File: config.mk
export PLATFORM = ihp-sg13g2
export DESIGN_NAME = parity_frame_tx
export DESIGN_NICKNAME = d
export VERILOG_FILES = /design/src/rtl/parity_pkg.sv /design/src/rtl/parity_calc.sv /design/src/rtl/parity_frame_tx.sv
export SDC_FILE = /design/constraint.sdc
export NUM_CORES = 1
export LEC_CHECK = 0
export ABC_AREA = 0
export BUFFER_PORTS_ARGS = -buffer_cell sg13g2_buf_2
export CORE_ASPECT_RATIO = 0.8
export CORE_MARGIN = 22
export CORE_UTILIZATION = 40
export DETAILED_ROUTE_END_ITERATION = 6
export GPL_TIMING_DRIVEN = 0
export MAX_ROUTING_LAYER = Metal4
export SETUP_SLACK_MARGIN = 0.3
export SLEW_MARGIN = 20
export SYNTH_ARGS = -nofsm -noshare
export SYNTH_HDL_FRONTEND = slang
export SYNTH_HIERARCHICAL = 1
export SYNTH_SLANG_ARGS = --single-unit
File: constraint.sdc
create_clock -name clk -period 1.8 [get_ports clk]
set_clock_uncertainty 0.2 [all_clocks]
set_input_delay 0.18 -clock clk [delete_from_list [all_inputs] [get_ports clk]]
set_output_delay 0.18 -clock clk [all_outputs]
set_load 0.01 [all_outputs]
File: src/rtl/parity_pkg.sv
// Shared definitions for the parity framing transmitter.
//   state_e   : frame FSM states (IDLE, START, DATA, PARITY, STOP), 3 bits
//   LINE_IDLE : serial line level when no frame is in progress (also the stop bit)
//   START_LVL : serial line level of the start bit
package parity_pkg;

  typedef enum logic [2:0] {
    IDLE   = 3'd0,
    START  = 3'd1,
    DATA   = 3'd2,
    PARITY = 3'd3,
    STOP   = 3'd4
  } state_e;

  localparam logic LINE_IDLE = 1'b1;
  localparam logic START_LVL = 1'b0;

endpackage

File: src/rtl/parity_calc.sv
// Combinational parity generator.
//   data    [DATA_W-1:0] : word to protect
//   odd_sel              : 1 = odd parity, 0 = even parity
//   par_bit              : bit that makes the count of ones (data + par_bit)
//                          odd (odd_sel=1) or even (odd_sel=0)
module parity_calc #(
  parameter int unsigned DATA_W = 8
) (
  input  logic [DATA_W-1:0] data,
  input  logic              odd_sel,
  output logic              par_bit
);

  always_comb begin
    par_bit = odd_sel ? ~^data : ^data;
  end

endmodule

File: src/rtl/parity_frame_tx.sv
// UART-style frame transmitter with per-word odd/even parity.
// Frame on tx_out: start(0), DATA_W data bits LSB first, parity, stop(1);
// every bit is held CLKS_PER_BIT cycles.
//   clk, rst    : rising-edge clock, synchronous active-high reset
//   in_valid    : producer offers in_data / par_odd
//   in_data     : word to transmit
//   par_odd     : parity sense sampled with the word (1 = odd, 0 = even)
//   in_ready    : word accepted on this edge when in_valid is also high
//   tx_out      : registered serial line, idles at 1
//   busy        : a frame is in progress
//   frame_done  : one-cycle pulse on the last cycle of each stop bit
module parity_frame_tx
  import parity_pkg::*;
#(
  parameter int unsigned DATA_W       = 8,
  parameter int unsigned CLKS_PER_BIT = 4
) (
  input  logic              clk,
  input  logic              rst,
  input  logic              in_valid,
  input  logic [DATA_W-1:0] in_data,
  input  logic              par_odd,
  output logic              in_ready,
  output logic              tx_out,
  output logic              busy,
  output logic              frame_done
);

  localparam int unsigned CW = $clog2(CLKS_PER_BIT + 1);
  localparam int unsigned BW = $clog2(DATA_W + 1);
  localparam logic [CW-1:0] CYC_LAST = CW'(CLKS_PER_BIT - 1);
  localparam logic [BW-1:0] BIT_LAST = BW'(DATA_W - 1);

  state_e            state_q, state_d;
  logic [CW-1:0]     cyc_q, cyc_d;
  logic [BW-1:0]     bit_q, bit_d;
  logic [DATA_W-1:0] shift_q, shift_d;
  logic              par_q, par_d;
  logic              tx_q, tx_d;
  logic              done_q, done_d;
  logic              par_new;
  logic              last_cyc;

  parity_calc #(
    .DATA_W (DATA_W)
  ) u_parity_calc (
    .data    (in_data),
    .odd_sel (par_odd),
    .par_bit (par_new)
  );

  assign in_ready   = (state_q == IDLE) && !rst;
  assign busy       = (state_q != IDLE);
  assign tx_out     = tx_q;
  assign frame_done = done_q;
  assign last_cyc   = (cyc_q == CYC_LAST);

  always_comb begin
    state_d = state_q;
    cyc_d   = cyc_q;
    bit_d   = bit_q;
    shift_d = shift_q;
    par_d   = par_q;

    if (state_q != IDLE) begin
      cyc_d = last_cyc ? '0 : cyc_q + CW'(1);
    end

    unique case (state_q)
      IDLE: begin
        if (in_valid && in_ready) begin
          shift_d = in_data;
          par_d   = par_new;
          cyc_d   = '0;
          bit_d   = '0;
          state_d = START;
        end
      end
      START: begin
        if (last_cyc) state_d = DATA;
      end
      DATA: begin
        if (last_cyc) begin
          shift_d = shift_q >> 1;
          if (bit_q == BIT_LAST) begin
            bit_d   = '0;
            state_d = PARITY;
          end else begin
            bit_d = bit_q + BW'(1);
          end
        end
      end
      PARITY: begin
        if (last_cyc) state_d = STOP;
      end
      STOP: begin
        if (last_cyc) state_d = IDLE;
      end
      default: state_d = IDLE;
    endcase
  end

  // Line level and done pulse are computed from the next state so the
  // registered outputs line up with state_q in the following cycle.
  always_comb begin
    tx_d = LINE_IDLE;
    unique case (state_d)
      IDLE:    tx_d = LINE_IDLE;
      START:   tx_d = START_LVL;
      DATA:    tx_d = shift_d[0];
      PARITY:  tx_d = par_d;
      STOP:    tx_d = LINE_IDLE;
      default: tx_d = LINE_IDLE;
    endcase
    done_d = (state_d == STOP) && (cyc_d == CYC_LAST);
  end

  always_ff @(posedge clk) begin
    if (rst) begin
      state_q <= IDLE;
      cyc_q   <= '0;
      bit_q   <= '0;
      shift_q <= '0;
      par_q   <= 1'b0;
      tx_q    <= LINE_IDLE;
      done_q  <= 1'b0;
    end else begin
      state_q <= state_d;
      cyc_q   <= cyc_d;
      bit_q   <= bit_d;
      shift_q <= shift_d;
      par_q   <= par_d;
      tx_q    <= tx_d;
      done_q  <= done_d;
    end
  end

endmodule

# Word level (Yosys, flattened, before mapping)
# Index checks and enable logic that the tools add are counted.
[word_totals] reg_bits=21 input_bits=12 output_inout_bits=4
[op_classes] reduce_logical=10 n_mux=22 n_addsub=2 n_eq_ne=13
[ops] operator="$mux W3" count=10
[ops] operator="$eq A3 B2 Y1 const B" count=6
[ops] operator="$mux W8" count=2
[ops] operator="$pmux W8 S2" count=1
[ops] operator="$pmux W3 S5" count=1
[ops] operator="$mux W4" count=3
[ops] operator="$pmux W4 S2" count=1
[ops] operator="$reduce_xnor A8 Y1" count=1
[ops] operator="$reduce_xor A8 Y1" count=1
[ops] operator="$eq A3 B1 Y1 const B" count=2
[ops] operator="$eq A3 B3 Y1 const B" count=2
[ops] operator="$add A4 B1 Y4 const B" count=1
[ops] operator="$eq A4 B3 Y1 const B" count=1
[ops] operator="$add A3 B1 Y3 const B" count=1
[ops] operator="$logic_and A1 B1 Y1" count=3
[ops] operator="$logic_not A3 Y1" count=1
[ops] operator="$mux W1" count=3
[ops] operator="$pmux W1 S3" count=1
[ops] operator="$reduce_and A3 Y1" count=1
[ops] operator="$reduce_bool A3 Y1" count=1
[ops] operator="$ne A2 B1 Y1 const B" count=1
[ops] operator="$ne A2 B2 Y1 const B" count=1
[ops] operator="$reduce_bool A2 Y1" count=1
[ops] operator="$logic_not A1 Y1" count=1

# Logic depth before layout (Yosys ltp)
[logic_depth] ltp_word=7 depth_mapped=7 mapped_depth_nobuf=7

# Cells and area by module
# The synthesis kept the hierarchy.
[by_module_without_submodules] module="parity_frame_tx" instances=1 cells_each=110 area_each_um2=1892.1
[by_module_without_submodules] module="parity_calc" instances=1 cells_each=8 area_each_um2=116.1

# Least setup slack after synthesis
# No wires, ideal clock.
[synth_timing] kind="register -> register" from="reg state_q[1]" to="reg bit_q[2]" slack_ns=0.558 path_buffers=2 stages_incl_launch_ff=7 required_ns=1.473 arrival_ns=0.916 path_cell_list="dfrbpq_1 -> or3_1 -> buf_4 -> nor3_2 -> buf_2 -> o21ai_1 -> a21oi_1"
[synth_via] elab_chain_cells=5 word_cells_on_any_way=9 cone_classes="eq/ne (3); mux (1); reduce/logical (5)"
[synth_rtl] item="start, declared" line="parity_frame_tx.sv:34" rtl="state_e state_q, state_d;"
[synth_rtl] item="start signal, assigned" line="parity_frame_tx.sv:128" rtl="state_q <= state_d;"
[synth_rtl] item="$logic_not A3 Y1" line="parity_frame_tx.sv:52, parity_frame_tx.sv:69"
[synth_rtl] item="$logic_and A1 B1 Y1" line="parity_frame_tx.sv:52" rtl="assign in_ready = (state_q == IDLE) && !rst;"
[synth_rtl] item="$logic_and A1 B1 Y1" line="parity_frame_tx.sv:71" rtl="if (in_valid && in_ready) begin"
[synth_rtl] item="$ne A2 B1 Y1 (no source line)"
[synth_rtl] item="$reduce_and A3 Y1 (no source line)"
[synth_rtl] item="end signal, assigned" line="parity_frame_tx.sv:130" rtl="bit_q <= bit_d;"
[synth_rtl] item="end, declared" line="parity_frame_tx.sv:36" rtl="logic [BW-1:0] bit_q, bit_d;"
# Parallel ways exist; a longest one is shown, timed or not.
# A chain may end at the register's enable or synchronous reset.

# Worst setup path after layout
[layout_timing] from="reg state_q[1]" to="reg tx_q (netlist: tx_out)"
[layout_via] elab_chain_cells=7 word_cells_on_any_way=22 cone_classes="eq/ne (7); mux (12); reduce/logical (3)"
[layout_rtl] item="$logic_not A3 Y1" line="parity_frame_tx.sv:52, parity_frame_tx.sv:69"
[layout_rtl] item="$logic_and A1 B1 Y1" line="parity_frame_tx.sv:52"
[layout_rtl] item="$logic_and A1 B1 Y1" line="parity_frame_tx.sv:71"
[layout_rtl] item="$mux W3" line="parity_frame_tx.sv:71"
[layout_rtl] item="$pmux W3 S5" line="parity_frame_tx.sv:69" rtl="unique case (state_q)"
[layout_rtl] item="$eq A3 B2 Y1 or $eq A3 B1 Y1 (tied branches)" line="parity_frame_tx.sv:107" rtl="unique case (state_d)"
[layout_rtl] item="$pmux W1 S3 *" line="parity_frame_tx.sv:107"
[layout_rtl] item="end signal, assigned" line="parity_frame_tx.sv:133" rtl="tx_q <= tx_d;"
[layout_rtl] item="end, declared" line="parity_frame_tx.sv:39" rtl="logic tx_q, tx_d;"
# Mark *: on every way between the ends. The rest lies on a longest branch, timed or not. The select of a mux whose other input is x is not followed.

==> results.json <==
{
  "port_buffers": 14,
  "yosysWarnings": 4,
  "antenna_found_initial": 0,
  "crit_path_top_delay_cell": "dfrbpq_2",
  "worstPathArrival_ns": 1.31,
  "syn_area_um2": 2010,
  "drive_gt1_share_pct": 19.1,
  "drcViolationCount": 0,
  "die_x_um": 123,
  "gr-total-overflow": 0,
  "synth-seq-area-share_pct": 51.2,
  "hold_start": "in_data[5]",
  "hold_path.class": "in2reg",
  "hpwl_um": 2920,
  "post-route-period-util_pct": 80.6,
  "yosysTopAreaCell": "dfrbpq_1",
  "worstMarginPinSlew_ns": 0.222,
  "crit_top_cell": "buf_1",
  "status": "finished, final reports clean",
  "crit_fanout": 7,
  "grt_max_degree": 9,
  "cts_tree": "built",
  "crit_chain": "or3_1 -> buf_4 -> nor3_2 -> buf_1 -> buf_1 -> a221oi_1 -> and4_1 -> a22oi_1",
  "avgViaCountPerCell": 5.58,
  "report.final.setup_viol": 0,
  "place_congestion": 0.608,
  "first_iter_violations": 71,
  "synth.avg_cell_area_um2": 17.0,
  "power.leakage_uw": 0.150,
  "clk_pin_slew_worst_paths_ns": 0.04,
  "max-vdd-ir-drop_mv": 2.64,
  "p_total_uw": 956,
  "initial_core_util_pct": 42.2,
  "grt_pass1_vias": 1028,
  "drv_cap": 0,
  "postRouteAntennaNets": 0,
  "slowest_delay_ns": 0.22,
  "r2r_start": "state_q[1]",
  "grt_usage_pct": 6.44,
  "routed_wl_um": 3920,
  "io_pins": 16,
  "crit_type": "reg2reg",
  "num_vias": 966,
  "timing.final.crit_period_ns": 1.45,
  "fmax_mhz": 689,
  "nets": 184,
  "wire_per_inst_um": 22.7,
  "whs_ns": 0.0259,
  "taps": 0,
  "drtPass1Iterations": 4,
  "drv_fanout": 0,
  "rsz0062_at_grt": "yes",
  "post-place-cells": 157,
  "netlist.area_leader.share_pct": 51.2,
  "antenna_cells": 0,
  "insertion_delay_ns": 0.19,
  "ys_ff_latch": 21,
  "cts_buffers": 5,
  "cts.htree.levels": 2,
  "cp-end-kind": "register",
  "slew_headroom_pct": 91.2,
  "root_buffer": "buf_4",
  "fin_tns_setup_ns": 0,
  "core_area_um2": 4760,
  "critPathLaunchType": "register",
  "crit_required_ns": 1.66,
  "n_fill_cell": 287,
  "num_rows": 16,
  "area_delta_synth_final_pct": 24.3,
  "setup.worst_path.start": "state_q[1]",
  "cts.sinks": 21,
  "grt_pass1_wl_um": 6480,
  "final_max_slew_viol_count": 0,
  "final_cell_count_no_fill": 173,
  "syn_inst": 118,
  "synth_cell_types": 28,
  "die_h_um": 107,
  "yosys-top-cells-area": "dfrbpq_1, xnor2_1, a21oi_1, nor2_1, a22oi_1",
  "hold_viol_final": 0,
  "powerDensity_nw_per_um2": 383,
  "max-clock-path-buffers": 2,
  "dieArea_um2": 13200
}
[per-stage QoR]
stage	area [um2]	utilization, %	setup slack, ns
global placement	2280	47.9	0.357
global route	2500	52.4	0.264
CTS	2480	52.2	0.330
floorplan	2150	-	0.558
finish	2500	52.4	0.349
detailed placement	2320	48.7	0.0998
[power breakdown]
part           switching, uW  internal [uW]
Combinational           47.2           41.0
Clock                    103            107
Sequential              6.74            650
[final cells by class]
cell class,instances,area [um2],share of cell area [%]
Buffer,5,61.7,2.47
Clock buffer,5,72.6,2.91
Timing Repair Buffer,27,245,9.81
Inverter,5,27.2,1.09
Multi-Input combinational cell,86,884,35.4
Sequential cell,21,1040,41.6
Clock inverter,3,16.3,0.654
Tie cell,21,152,6.10
[final timing paths]
path                                    to  slack [ns]  cells past startpoint
worst max-delay path                tx_out        0.35                      8
worst min-delay path            shift_q[5]        0.03                      3
worst max register to register      tx_out        0.35                      8
worst min register to register    bit_q[3]        0.08                      2
[synthesized netlist by cell type]
| library cell | number |
|---|---|
| nand2_1 | 10 |
| buf_2 | 1 |
| inv_1 | 5 |
| nor2_1 | 12 |
| o21ai_1 | 5 |
| nand3b_1 | 1 |
| buf_1 | 2 |
| or3_1 | 1 |
| mux2_1 | 3 |
| buf_4 | 1 |
| nand3_1 | 3 |
| a22oi_1 | 8 |
| buf_8 | 1 |
| nor3_2 | 2 |
| and2_1 | 3 |
| dfrbpq_1 | 21 |
| nor4_1 | 1 |
| xnor2_1 | 7 |
| a221oi_1 | 1 |
| nor2_2 | 1 |
| nand2b_1 | 4 |
| nor2b_1 | 1 |
| a21oi_1 | 10 |
| xor2_1 | 4 |
| nor3_1 | 5 |
| tiehi | 1 |
| and4_1 | 2 |
| or2_1 | 2 |
[cell usage in the layout, fill, tap and decap left out, types with 2 or more instances in the layout]
| cell | instances |
|---|---|
| dfrbpq_2 | 5 |
| nor3_1 | 5 |
| inv_1 | 8 |
| o21ai_1 | 5 |
| nor2_1 | 12 |
| buf_1 | 10 |
| dfrbpq_1 | 16 |
| nand2b_1 | 4 |
| a21oi_1 | 10 |
| nand3_1 | 3 |
| xor2_1 | 4 |
| and2_1 | 3 |
| buf_2 | 18 |
| tiehi | 21 |
| buf_4 | 6 |
| or2_1 | 2 |
| mux2_1 | 3 |
| and4_1 | 2 |
| dlygate4sd3_1 | 2 |
| nor3_2 | 2 |
| a22oi_1 | 8 |
| nand2_1 | 10 |
| xnor2_1 | 7 |
[critical path, delay by kind of cell (launching register included)]
| kind | cells | cell delay [ns] |
|---|---|---|
| DFF | 1 | 0.22 |
| buffers and inverters | 3 | 0.31 |
| AOI/OAI and AO/OA | 2 | 0.22 |
| and+or+nand+nor | 3 | 0.37 |
[routing by layer]
metal | vias to the layer above | routed length, um | GRT usage [%]
Metal5 | - | 0 | -
Metal1 | 509 | - | -
Metal3 | 38 | 1630 | 6.60
Metal2 | 419 | 2100 | 12.3
Metal4 | 0 | 202 | 0.377
[sequential cells by signal, summed over array words and instances (netlist names)]
signal	cells
cyc_q	3
frame_done	1
tx_out	1
shift_q	8
state_q	3
bit_q	4
par_q	1
[cell families (layout without fill, tap and decap cells)]
family	Yosys count	count (layout)	share of synthesized area (%)
AOI/OAI and AO/OA	24	24	11.8
and+or+nand+nor	48	48	21.5
xor gates and xnor gates	11	11	7.95
muxes	3	3	2.71
DFF	21	21	51.2
buffers and inverters	10	45	4.43
other	1	21	0.361
[repair_timing]
| item | CTS | global route |
|---|---|---|
| hold buffers | 2 | 0 |
| pin swaps | 3 | 1 |
| setup buffers | 6 | 0 |
| resized for setup | 1 | 7 |
| endpoints found under the setup margin | 11 | 12 |
| hold endpoints to repair | 3 | 0 |
Note: power is estimated with default switching activity, not from simulation.
